### src/rtl/uart_tx.sv
// 8N1 UART transmitter with a one-entry holding buffer; start bit goes out one clock after acceptance.
// Each bit is held BAUD_END clocks; tx_rdy is low while the holding buffer is full (byte ignored, not lost).
module uart_tx #(
  parameter int BAUD_END = 434
) (
  input  logic       sclk,
  input  logic       s_rst_n,
  input  logic [7:0] tx_data,
  input  logic       tx_data_vld,
  output logic       tx_rdy,
  output logic       tx_busy,
  output logic       tx_done,
  output logic       rs232_tx
);

  typedef enum logic [1:0] {
    IDLE,
    START,
    DATA,
    STOP
  } state_e;

  localparam logic [8:0] BIT_LAST = 9'(BAUD_END - 1);
  localparam logic [8:0] DONE_AT  = 9'(BAUD_END - 2);

  state_e     state_q;
  logic [8:0] baud_cnt_q, baud_cnt_d;
  logic [2:0] bit_cnt_q;
  logic [7:0] shift_q;
  logic [7:0] buf_q, buf_d;
  logic       buf_full_q, buf_full_d;
  logic       tx_rdy_q;
  logic       tx_busy_q;
  logic       tx_done_q;
  logic       tx_q;

  logic       bit_end;
  logic       load;
  logic       accept;

  always_comb begin
    bit_end    = (baud_cnt_q == BIT_LAST);
    // The shifter takes the buffered byte when idle, or at the end of a stop bit for a zero-gap frame.
    load       = buf_full_q && ((state_q == IDLE) || ((state_q == STOP) && bit_end));
    accept     = tx_data_vld && tx_rdy_q;

    buf_full_d = buf_full_q;
    buf_d      = buf_q;
    if (load) begin
      buf_full_d = 1'b0;
    end else if (accept) begin
      buf_full_d = 1'b1;
      buf_d      = tx_data;
    end

    baud_cnt_d = '0;
    if ((state_q != IDLE) && !bit_end) begin
      baud_cnt_d = baud_cnt_q + 9'd1;
    end
  end

  always_ff @(posedge sclk or negedge s_rst_n) begin
    if (!s_rst_n) begin
      buf_q      <= '0;
      buf_full_q <= 1'b0;
      tx_rdy_q   <= 1'b1;
      baud_cnt_q <= '0;
    end else begin
      buf_q      <= buf_d;
      buf_full_q <= buf_full_d;
      tx_rdy_q   <= ~buf_full_d;
      baud_cnt_q <= baud_cnt_d;
    end
  end

  always_ff @(posedge sclk or negedge s_rst_n) begin
    if (!s_rst_n) begin
      state_q   <= IDLE;
      shift_q   <= '0;
      bit_cnt_q <= '0;
      tx_q      <= 1'b1;
      tx_busy_q <= 1'b0;
      tx_done_q <= 1'b0;
    end else begin
      // Registered one clock early so the pulse lines up with the last clock of the stop bit.
      tx_done_q <= (state_q == STOP) && (baud_cnt_q == DONE_AT);
      case (state_q)
        IDLE: begin
          if (load) begin
            shift_q   <= buf_q;
            state_q   <= START;
            tx_q      <= 1'b0;
            tx_busy_q <= 1'b1;
          end
        end
        START: begin
          if (bit_end) begin
            state_q   <= DATA;
            bit_cnt_q <= '0;
            tx_q      <= shift_q[0];
          end
        end
        DATA: begin
          if (bit_end) begin
            if (bit_cnt_q == 3'd7) begin
              state_q <= STOP;
              tx_q    <= 1'b1;
            end else begin
              shift_q   <= {1'b0, shift_q[7:1]};
              bit_cnt_q <= bit_cnt_q + 3'd1;
              tx_q      <= shift_q[1];
            end
          end
        end
        STOP: begin
          if (bit_end) begin
            if (load) begin
              shift_q <= buf_q;
              state_q <= START;
              tx_q    <= 1'b0;
            end else begin
              state_q   <= IDLE;
              tx_busy_q <= 1'b0;
            end
          end
        end
        default: begin
          state_q   <= IDLE;
          tx_q      <= 1'b1;
          tx_busy_q <= 1'b0;
        end
      endcase
    end
  end

  assign tx_rdy   = tx_rdy_q;
  assign tx_busy  = tx_busy_q;
  assign tx_done  = tx_done_q;
  assign rs232_tx = tx_q;

endmodule

### config.mk
export PLATFORM = ihp-sg13g2
export DESIGN_NAME = uart_tx
export DESIGN_NICKNAME = d
export VERILOG_FILES = /design/src/rtl/uart_tx.sv
export SDC_FILE = /design/constraint.sdc
export NUM_CORES = 1
export LEC_CHECK = 0
export BUFFER_PORTS_ARGS = -buffer_cell sg13g2_buf_2
export CAP_MARGIN = 20
export CELL_PAD_IN_SITES_DETAIL_PLACEMENT = 0
export CELL_PAD_IN_SITES_GLOBAL_PLACEMENT = 2
export CORE_MARGIN = 20
export CORE_UTILIZATION = 38
export DETAILED_ROUTE_END_ITERATION = 10
export PLACE_DENSITY = 0.75
export SYNTH_ARGS = -nofsm -noshare
export SYNTH_HDL_FRONTEND = slang
export SYNTH_SLANG_ARGS = --single-unit
### constraint.sdc
create_clock -name sclk -period 1.15 [get_ports sclk]
set_input_delay 0.0575 -clock sclk [delete_from_list [all_inputs] [get_ports sclk]]
set_output_delay 0.0575 -clock sclk [all_outputs]
set_load 0.005 [all_outputs]
Word level (Yosys, flattened, before mapping) --
Cells that the tools add are included.
Storage, ports and cells: memory bits (writable) 0, ROM bits 0, memories 0, bits in registers 35, latch bits 0
Cells by class: multiply operators 0, bitwise gates (word level) 2, reductions and logical operators 18, $add $sub $neg 2, muxes and demuxes 29, equal/unequal tests 13, order comparisons 0, shifts and indexed selects 0, divide/modulo/power cells 0
Operators with widths (number):
- 2-to-1 mux 8 bit | 4
- one-hot mux 8 bit (3 select lines) | 1
- equality test 9 bit, second input constant | 2
- inequality test 2 bit, second input constant | 7
- AND reduction 4 bit | 3
- 2-to-1 mux 1 bit | 11
- 2-to-1 mux 2 bit | 5
- adder 9 x 1 -> 9 bit, second input constant | 1
- 2-to-1 mux 3 bit | 3
- 2-to-1 mux 9 bit | 1
- one-hot mux 2 bit (4 select lines) | 1
- one-hot mux 3 bit (2 select lines) | 1
- nonzero test 2 bit | 3
- logical AND 1 bit | 5
- AND reduction 5 bit | 1
- equality test 2 bit, second input constant | 2
- one-hot mux 1 bit (4 select lines) | 1
- adder 3 x 1 -> 3 bit, second input constant | 1
- equality test 3 bit, second input constant | 1
- AND reduction 3 bit | 1
- nonzero test 3 bit | 1
- equality test 2 x 1 -> 1 bit, second input constant | 1
- logical NOT 2 bit | 1
- NOT 1 bit | 2
- 4 further kinds | 4

Longest topological paths before layout --
Gate-level depths: netlist of run 1.
depth in word-level cells 7, gate-level depth with buffers 6, depth with buffers taken out 5

Worst setup path after synthesis of run 1 --
OpenSTA, ideal clock, no wires.
path type register to register, from register baud_cnt_q[1], to register buf_q[0], buffers on the path 1, path slack 3 ps, period minus slack after synthesis 1147 ps, setup time 122 ps, data arrival time 1026 ps, cell stages (with the launch flop) 7, data required time 1028 ps, cells stage by stage dfrbpq_1 nand2b_1 nor4_2 nand2_1 o21ai_1 buf_4 mux2_1
Between the ends: word-level cells in the longest chain between the ends 6
Ends and longest elaborated chain:
- start, declared | RTL line 27 | logic [8:0] baud_cnt_q, baud_cnt_d;
- start signal, assigned | RTL line 72 | baud_cnt_q <= baud_cnt_d;
- equality test 9 bit | RTL line 42 | bit_end = (baud_cnt_q == BIT_LAST);
- logical AND 1 bit | RTL line 44 | load = buf_full_q && ((state_q == IDLE) || ((state_q == STOP) && bit_end));
- logical OR 1 bit | RTL line 44
- logical AND 1 bit | RTL line 44
- NOT 1 bit (no line)
- AND reduction 2 bit (no line)
- end signal, assigned | RTL line 69 | buf_q <= buf_d;
- end, declared | RTL line 30 | logic [7:0] buf_q, buf_d;
No other way between the ends. A chain may end at the register's enable or synchronous reset.

Final worst setup path of run 1 --
from register baud_cnt_q[2], to register shift_q[7]
Between the ends: word-level cells in the longest chain between the ends 7, elaborated cells between the ends (all ways) 10, classes of those cells eq/ne: 3; mux: 3; reduce/logical: 4
Ends and longest elaborated chain:
- equality test 9 bit (*) | RTL line 42
- logical AND 1 bit | RTL line 44
- logical OR 1 bit | RTL line 44
- logical AND 1 bit | RTL line 44
- 2-to-1 mux 8 bit (2 in series)
- one-hot mux 8 bit (3 select lines)
- end signal, assigned | RTL line 90 | shift_q <= buf_q;
- end signal, assigned | RTL line 109 | shift_q <= {1'b0, shift_q[7:1]};
- end signal, assigned | RTL line 118 | shift_q <= buf_q;
- end, declared | RTL line 29 | logic [7:0] shift_q;
Every way passes the cells marked *; elsewhere a longest branch is shown, timed or not. The select of a mux whose other input is x is not followed.

==> results of run 1 <==
-- logic make-up after synthesis --
group / Yosys count
simple gates: 44
flops: 35
compound gates: 23
mux: 23
buf+inv: 14
xor+xnor: 10
-- worst reg2reg max path, stage delays in order, from the launching register on --
cell and delay (ns):
dfrbpq_2 0.19, or2_2 0.14, nor4_2 0.14, buf_2 0.14, and3_1 0.12, a22oi_1 0.08, buf_8 0.12, mux2_1 0.13
-- power groups by stage --
stage	logic, W	registers (W)	clock network (W)
after floorplan	0.000202	0.00187	0
after global placement	0.000258	0.00189	0
after detailed placement	0.000264	0.00190	0
after CTS	0.000267	0.00188	0.000610
after global routing	0.000291	0.00189	0.000660
final	0.000265	0.00188	0.000594
-- state kept, by name, summed over array words and instances, names as in the netlist --
name	count
state_q	2
buf_q	8
buf_full_q	1
baud_cnt_q	9
shift_q	8
tx_busy	1
tx_rdy	1
bit_cnt_q	3
rs232_tx	1
tx_done	1
-- cells in the final DEF (no fill, tap or decap), types with 3 or more instances in the layout --
cell       n
a21oi_1    6
a22oi_1    3
buf_1     22
buf_2     20
buf_4     10
dfrbpq_1  33
inv_1     12
mux2_1    23
nand2_1    8
nand3_1    5
nor2_1    16
o21ai_1   10
xnor2_1    5
xor2_1     5
-- stage by stage --
stage / total power [W] / std cells / utilization [%]
5_1_grt: 0.002840 / 201 / 47.42
6_report: 0.002738 / 201 / 47.42
3_3_place_gp: 0.002151 / 183 / 44.32
4_1_cts: 0.002758 / 197 / 46.73
2_1_floorplan: 0.002077 / 149 / -
3_5_place_dp: 0.002166 / 183 / 44.32
-- path summary, 6_finish.rpt --
check / startpoint / to / slack [ns] / cells past startpoint
setup / recovery: baud_cnt_q[2]$_DFF_PN0_ / shift_q[7]$_DFFE_PN0P_ / -0.01 / 7
hold / removal: tx_data[4] / buf_q[4]$_DFFE_PN0P_ / 0.02 / 2
setup reg to reg: baud_cnt_q[2]$_DFF_PN0_ / shift_q[7]$_DFFE_PN0P_ / -0.01 / 7
hold reg to reg: tx_busy$_DFFE_PN0P_ / tx_busy$_DFFE_PN0P_ / 0.31 / 2
max in group asynchronous: s_rst_n / tx_busy$_DFFE_PN0P_ / 0.78 / 2
min in group asynchronous: s_rst_n / shift_q[1]$_DFFE_PN0P_ / 0.07 / 1
-- timing repair --
| item | 4_1_cts | 5_1_grt |
|---|---|---|
| endpoints found under the setup margin | 20 | 33 |
| setup buffers | 0 | 4 |
| resized for setup | 5 | 6 |
| pin swaps | 3 | 5 |
-- area by class of cell --
cell class,instances,area [µm²]
flip-flops and latches,35,1718
repair buffers,45,402.8
multi-input cells,100,1185
fillers,431,3883
clock buffers,9,130.6
inverters,7,38.10
clock inverters,5,27.22
-- metal layers --
metal | track usage (%) | up-vias | wire [µm]
Metal1 | - | 639 | -
Metal4 | 0 | 0 | 51
Metal2 | 10.90 | 524 | 2603
Metal5 | 0 | - | 0
Metal3 | 6.921 | 11 | 2053
==> flow_metrics.tcl, run 1 <==
set metrics [dict create \
    hp-class "primary input to flip-flop" \
    p_comb_share_pct 9.7 \
    io-pin-count 15 \
    hold_viol 0 \
    p_leak_nw 261.6 \
    skew_ns 0.002918 \
    crit_family "simple AND/OR/NAND/NOR gates" \
    grt_pass1_vias 1262 \
    layout.nets 209 \
    period_needed_ns 1.165 \
    path_buf_inv 2 \
    viasPerCell 5.841 \
    layout_setup_ws_ns -0.01480 \
    numCtsBuffers 9 \
    p_per_area_nw_per_um2 782.0 \
    drv_slew 0 \
    ys.warnings.count 1 \
    synth-xor-area-share_pct 4.776 \
    die_w_um 129.4 \
    synth.avg_cell_area_um2 20.40 \
    cts-root-buf "buf_4" \
    gp_congestion 0.4899 \
    intPower_w 0.002291 \
    status "complete, but fails checks" \
    drv_fanout 0 \
    crit_chain "or2_2 > nor4_2 > buf_2 > and3_1 > a22oi_1 > buf_8 > mux2_1" \
    crit_required_ns 1.26 \
    ys_seq_area_share_pct 56.42 \
    n_tap_cell 0 \
    first_pass_iters 4 \
    ys_ff_latch 35 \
    synth_top_area_share_pct 56.42 \
    via_count 1174 \
    antenna_cells 0 \
    yosys.cell_types.count 25 \
    switchingPower_w 0.0004476 \
    hold_buffers 0 \
    tightest_slew_ns 0.2319 \
    yosysTopAreaCell "dfrbpq_1" \
    area_growth_pct 15.22 \
    synth-main-ff-cell "dfrbpq_1" \
    violations "setup timing" \
    start_kind "flip-flop" \
    synth_compound_area_share_pct 7.519 \
    finalSetupViolCount 8 \
    port_buffers 14 \
    cts_tree "done" \
    rsz0062_at_grt "yes" \
    synth.area.top_cells "dfrbpq_1 (56%), mux2_1 (14%), nor2_1 (4.1%)" \
    die_h_um 129.4 \
    slowest_delay_ns 0.19 \
    maxCapViolCount 0 \
    fin_tns_setup_ns -0.09549 \
    drive_above_1_share_pct 20.40 \
    finalCritPeriodShare_pct 101.3 \
    grt.overflow.total 0 \
    yosysMostFrequentCell "dfrbpq_1" \
    rows 22 \
    cts.sinks 35 \
    critPathArrivalTime_ns 1.28 \
    die_area_um2 16750 \
    ys_top_cells_by_count "dfrbpq_1 (35), mux2_1 (23), nor2_1 (17), nand2_1 (10), o21ai_1 (10)" \
    grt_max_degree 9 \
    clock_latency_ns 0.22 \
    slew_headroom_pct 90.75 \
    setup.worst_path.class "flip-flop to flip-flop" \
    grt_use_total_pct 4.340 \
    vdd_drop_max_uv 6406 \
    seqPwrFrac_pct 68.6 \
    antenna_found_initial 0 \
    fin_area_um2 3502 \
    synthCells 149 \
    hold_slack_ns 0.02453 \
    yosys.area_share.simple_pct 12.42 \
    cts_buffer_depth 2 \
    clock_power_share_pct 21.7 \
    syn_nets 160 \
    routed_wl_mm 4.707 \
    start_util_pct 41.15 \
    clk_pin_slew_worst_paths_ns 0.04 \
    syn_area_um2 3039 \
    grt_pass1_wl_mm 7.790 \
    crit_path_end_kind "flip-flop" \
    synth_comb_area_leader "multiplexers" \
    wl_per_cell_um 23.42 \
    dpl_cell_area_um2 3273 \
    cts.htree.levels 3 \
    core_area_um2 7385 \
    dp_hpwl_mm 3.438 \
    cpMaxStageDelayCell "dfrbpq_2" \
    drt_iter0_drc 87 \
    route.detailed.drc 0 \
    drtAntennaViolNets 0 \
    max_freq_mhz 858.5 \
    netSwitchingFraction_pct 16.34 \
    place_ws_ns -0.04061 \
    synthMuxAreaShare_pct 13.73 \
    path_max_fanout 8 \
]
(Power assumes the default switching activity.)
==> run 2, diff against run 1 <==
--- a/config.mk
+++ b/config.mk
@@ -9,6 +9,7 @@
 export CAP_MARGIN = 20
 export CELL_PAD_IN_SITES_DETAIL_PLACEMENT = 0
 export CELL_PAD_IN_SITES_GLOBAL_PLACEMENT = 2
+export CORE_ASPECT_RATIO = 1.1
 export CORE_MARGIN = 20
 export CORE_UTILIZATION = 38
 export DETAILED_ROUTE_END_ITERATION = 10
==> run 2 against run 1 <==
The run now ends clean. Critical endpoint unchanged. Clock power decreased by 2%. Setup slack improved by 0.028 ns. Critical path depth did not move. Combinational power is 3% lower. Sequential power is essentially flat. Core utilization fell by 2.3 points. Largest power group unchanged. Highest routed layer unchanged.
==> flow_metrics.tcl, run 2 (synthesis results as in run 1) <==
set metrics [dict create \
    maxCapViolCount 0 \
    port_buffers 14 \
    period_needed_ns 1.137 \
    grt.overflow.total 0 \
    finalCritPeriodShare_pct 98.84 \
    route.detailed.drc 0 \
    p_leak_nw 282.0 \
    die_w_um 125.3 \
    largest_register_ffs 9 \
    drv_slew 0 \
    drv_fanout 0 \
    grt_pass1_vias 1240 \
    gp_congestion 0.4733 \
    crit_required_ns 1.26 \
    start_kind "flip-flop" \
    numCtsBuffers 9 \
    crit_chain "nand2b_1 > nor4_2 > buf_2 > and3_1 > a22oi_1 > buf_4 > mux2_1" \
    p_per_area_nw_per_um2 782.7 \
    n_tap_cell 0 \
    critPathArrivalTime_ns 1.24 \
    wl_per_cell_um 22.61 \
    crit_path_end_kind "flip-flop" \
    layout.nets 208 \
    cts_tree "done" \
    cts_buffer_depth 2 \
    vdd_drop_max_uv 4290 \
    grt_max_degree 9 \
    finalSetupViolCount 0 \
    largest-register "baud_cnt_q" \
    grt_use_total_pct 4.078 \
    setup.worst_path.class "flip-flop to flip-flop" \
    io-pin-count 15 \
    skew_ns 0.003747 \
    viasPerCell 5.990 \
    cpMaxStageDelayCell "dfrbpq_1" \
    fin_area_um2 3476 \
    die_h_um 133.8 \
    die_area_um2 16760 \
    dpl_cell_area_um2 3266 \
    drive_above_1_share_pct 17.00 \
    tightest_slew_ns 0.2391 \
    path_max_fanout 8 \
    rsz0062_at_grt "yes" \
    max_freq_mhz 879.8 \
    clock_latency_ns 0.23 \
    clk_pin_slew_worst_paths_ns 0.04 \
    first_pass_iters 4 \
    routed_wl_mm 4.522 \
    antenna_cells 0 \
    final_cell_mix "dfrbpq_1 (35), mux2_1 (23), buf_1 (23)" \
    hp-class "primary input to flip-flop" \
    drt_iter0_drc 40 \
    cts.htree.levels 3 \
    cts-root-buf "buf_4" \
    area_growth_pct 14.39 \
    drtAntennaViolNets 0 \
    start_util_pct 39.43 \
    hold_slack_ns 0.02066 \
    cts.sinks 35 \
    antenna_found_initial 0 \
    core_area_um2 7708 \
    dp_hpwl_mm 3.390 \
    final_common_cell "dfrbpq_1" \
    hold_viol 0 \
    rows 24 \
    slew_headroom_pct 90.46 \
    slowest_delay_ns 0.18 \
    largestRegisters "baud_cnt_q: 9 flops, buf_q: 8 flops, shift_q: 8 flops" \
    grt_pass1_wl_mm 7.322 \
    status "completed" \
    via_count 1198 \
]
## run 2: cell count changes in the layout (fill, tap and decap cells not counted), sizes merged
cell         change
buf              -2
dlygate4sd3      +1
## run 2: routing by layer
metal   GRT usage [%]  routed length, µm  vias to the layer above
Metal3          6.630               1982                       17
Metal5              0                  0                        -
Metal2          10.14               2476                      539
Metal4              0                 63                        0
Metal1              -                  -                      642
## run 2: report_power, final
part	switching (W)	internal [W]
Sequential	0.0000544	0.00182
Clock	0.000286	0.000299
Combinational	0.0000879	0.000170
## run 2: cell type report
cell class / instances / area, µm²
clock buffer: 9 / 130.6
clock inverter: 5 / 27.22
fill: 465 / 4231
inverter: 7 / 38.10
multi-input combinational: 100 / 1176
sequential: 35 / 1715
timing repair buffer: 44 / 390.1
## run 2: worst max-delay path, delay by kind of cell (launching register included)
kind                   cells  cell delay (ns)
AOI/OAI and AO/OA          1             0.06
buffers and inverters      2             0.25
DFF                        1             0.18
muxes                      1             0.14
and+or+nand+nor            3             0.37
## run 2: path summary, 6_finish.rpt
check,start,slack [ns],to,cells after the start
worst min-delay path,tx_data[3],0.02,buf_q[3]$_DFFE_PN0P_,2
worst max register to register,baud_cnt_q[1]$_DFF_PN0_,0.01,shift_q[7]$_DFFE_PN0P_,7
max in group asynchronous,s_rst_n,0.82,shift_q[2]$_DFFE_PN0P_,2
worst max-delay path,baud_cnt_q[1]$_DFF_PN0_,0.01,shift_q[7]$_DFFE_PN0P_,7
worst min register to register,tx_busy$_DFFE_PN0P_,0.31,tx_busy$_DFFE_PN0P_,2
min in group asynchronous,s_rst_n,0.05,shift_q[6]$_DFFE_PN0P_,1
## run 2: timing repair
action,in CTS,in global routing
hold buffers,0,1
setup buffers,1,2
pin swaps,0,4
endpoints found under the hold margin,0,1
resized for setup,0,4
cloned,0,0
endpoints found under the setup margin,10,28
## run 2: through the flow
step | std cells | utilization (%) | setup TNS (ns) | setup WS, ns | power (W)
after global placement | 182 | 42.37 | 0 | 0.02468 | 0.002152
after floorplan | 149 | - | 0 | 0.002788 | 0.002077
after CTS | 197 | 44.52 | -0.05513 | -0.01585 | 0.002745
after global routing | 200 | 45.10 | -1.076 | -0.07234 | 0.002833
final | 200 | 45.10 | 0 | 0.01338 | 0.002721
after detailed placement | 182 | 42.37 | -0.01740 | -0.007659 | 0.002159
==> run 3, diff against run 2 <==
--- a/config.mk
+++ b/config.mk
@@ -11,9 +11,10 @@
 export CELL_PAD_IN_SITES_GLOBAL_PLACEMENT = 2
 export CORE_ASPECT_RATIO = 1.1
 export CORE_MARGIN = 20
-export CORE_UTILIZATION = 38
+export CORE_UTILIZATION = 39
+export CTS_BUF_LIST = sg13g2_buf_4
 export DETAILED_ROUTE_END_ITERATION = 10
-export PLACE_DENSITY = 0.75
+export PLACE_DENSITY = 0.77
 export SYNTH_ARGS = -nofsm -noshare
 export SYNTH_HDL_FRONTEND = slang
 export SYNTH_SLANG_ARGS = --single-unit
==> run 3 against run 2 <==
The run now ends with setup timing unresolved. First-iteration DRC count down 7.5%. Design area increased by 1.8%. Critical path type unchanged. Critical path depth unchanged. Clock skew up 0.0020 ns. Die area fell by 1.8%. Combinational power grew 3%. Final cell count increased by 3.5%. Fmax is 2.5% lower. Via count decreased by 3.0%. Worst hold slack got worse by 0.0014 ns. Clock-buffer cell count unchanged. Total power rose by 0.30%.
==> flow_metrics.tcl, run 3 (synthesis results as in run 1) <==
set metrics [dict create \
    die_w_um 124.2 \
    maxCapViolCount 0 \
    cts_tree "done" \
    finalCritPeriodShare_pct 101.3 \
    fin_tns_setup_ns -0.06742 \
    slew_headroom_pct 90.84 \
    core_area_um2 7303 \
    port_buffers 14 \
    place_ws_ns 0.004803 \
    cts_buffer_depth 2 \
    crit_required_ns 1.26 \
    n_tap_cell 0 \
    clock_latency_ns 0.23 \
    hold_viol 0 \
    r2r_slack_ns -0.02 \
    numCtsBuffers 9 \
    final_common_cell "dfrbpq_1" \
    cts-root-buf "buf_4" \
    wl_per_cell_um 22.68 \
    path_max_fanout 8 \
    vdd_drop_max_uv 9239 \
    die_area_um2 16460 \
    max_freq_mhz 858.0 \
    layout_setup_ws_ns -0.01551 \
    tightest_slew_ns 0.2298 \
    drt_iter0_drc 37 \
    rsz0062_at_grt "yes" \
    via_count 1162 \
    cts.htree.levels 3 \
    area_growth_pct 16.48 \
    p_leak_nw 253.5 \
    largest_register_ffs 9 \
    dpl_cell_area_um2 3300 \
    finalSetupViolCount 8 \
    viasPerCell 5.614 \
    routed_wl_mm 4.695 \
    critPathArrivalTime_ns 1.28 \
    cts.sinks 35 \
    rows 23 \
    nFillCells 431 \
    final_cell_mix "dfrbpq_1 (32), buf_1 (28), mux2_1 (23)" \
    period_needed_ns 1.166 \
    first_pass_iters 4 \
    die_h_um 132.6 \
    route.detailed.drc 0 \
    largestRegisters "baud_cnt_q: 9 flops, buf_q: 8 flops, shift_q: 8 flops" \
    layout.nets 215 \
    crit_path_end_kind "flip-flop" \
    start_util_pct 41.61 \
    p_per_area_nw_per_um2 771.0 \
    drv_fanout 0 \
    violations "setup timing" \
    clk_pin_slew_worst_paths_ns 0.04 \
    setup.worst_path.class "flip-flop to flip-flop" \
    io-pin-count 15 \
    status "complete, but fails checks" \
    drv_slew 0 \
    grt_pass1_vias 1246 \
    skew_ns 0.005773 \
    hp-class "primary input to flip-flop" \
    grt.overflow.total 0 \
    fin_area_um2 3540 \
    power_w 0.002729 \
    grt_max_degree 9 \
    drive_above_1_share_pct 18.84 \
    dp_hpwl_mm 3.493 \
    start_kind "flip-flop" \
    gp_congestion 0.4749 \
    grt_use_total_pct 4.342 \
    antenna_found_initial 0 \
    grt_pass1_wl_mm 7.696 \
    largest-register "baud_cnt_q" \
    fin_cells 207 \
    antenna_cells 0 \
    placedCellCount 186 \
    drtAntennaViolNets 0 \
]
[run 3: cell count changes in the layout (fill, tap and decap cells not counted)]
cell      previous run  this run
buf_4               11         9
buf_8                1         2
dfrbpq_2             0         3
buf_2               17        20
dfrbpq_1            35        32
buf_1               23        28
[run 3: worst paths after layout]
path                                          end  cells past startpoint               startpoint
setup / recovery           shift_q[1]$_DFFE_PN0P_                      7  baud_cnt_q[2]$_DFF_PN0_
hold / removal               buf_q[6]$_DFFE_PN0P_                      2               tx_data[6]
setup reg to reg           shift_q[1]$_DFFE_PN0P_                      7  baud_cnt_q[2]$_DFF_PN0_
hold reg to reg               tx_busy$_DFFE_PN0P_                      2      tx_busy$_DFFE_PN0P_
max in group asynchronous    buf_q[0]$_DFFE_PN0P_                      3                  s_rst_n
min in group asynchronous  shift_q[0]$_DFFE_PN0P_                      1                  s_rst_n
[run 3: area by class of cell]
type / instances / area [µm²] / share of cell area (%)
Clock buffer: 9 / 130.6 / 3.690
Clock inverter: 5 / 27.22 / 0.7688
Inverter: 7 / 38.10 / 1.076
Multi-Input combinational cell: 100 / 1176 / 33.21
Sequential cell: 35 / 1720 / 48.59
Timing Repair Buffer: 51 / 448.2 / 12.66
[run 3: critical path, cell delays in order (launching register included)]
cell and delay (ns):
dfrbpq_2 0.19, or2_2 0.13, nor4_2 0.14, buf_1 0.12, and3_1 0.13, a22oi_1 0.09, buf_8 0.12, mux2_1 0.14
[run 3: per-layer routing]
| metal | wire length, µm | track usage [%] | vias up |
|---|---|---|---|
| Metal5 | 0 | 0 | - |
| Metal4 | 82 | 0 | 0 |
| Metal3 | 1921 | 6.266 | 22 |
| Metal2 | 2691 | 11.84 | 490 |
| Metal1 | - | - | 650 |
[run 3: repair_timing]
item / 4_1_cts / 5_1_grt
hold buffers: 0 / 1
pin swaps: 2 / 1
setup endpoints to repair: 14 / 27
gates cloned: 0 / 0
setup buffers: 5 / 1
gates resized for setup: 1 / 5
hold endpoints to repair: 0 / 1
[run 3: where the power goes]
group          internal [W]  total (W)  switching [W]
clock network      0.000299   0.000585       0.000285
registers           0.00182    0.00188      0.0000540
logic              0.000172   0.000266      0.0000940
total               0.00230    0.00273       0.000433
[run 3: per-stage QoR]
| stage | util (%) | hold WS (ns) |
|---|---|---|
| 2_1_floorplan | - | 0.1545 |
| 3_3_place_gp | 45.19 | 0.2503 |
| 3_5_place_dp | 45.19 | 0.2509 |
| 4_1_cts | 47.90 | 0.01261 |
| 5_1_grt | 48.47 | 0.001939 |
| 6_report | 48.47 | 0.01923 |
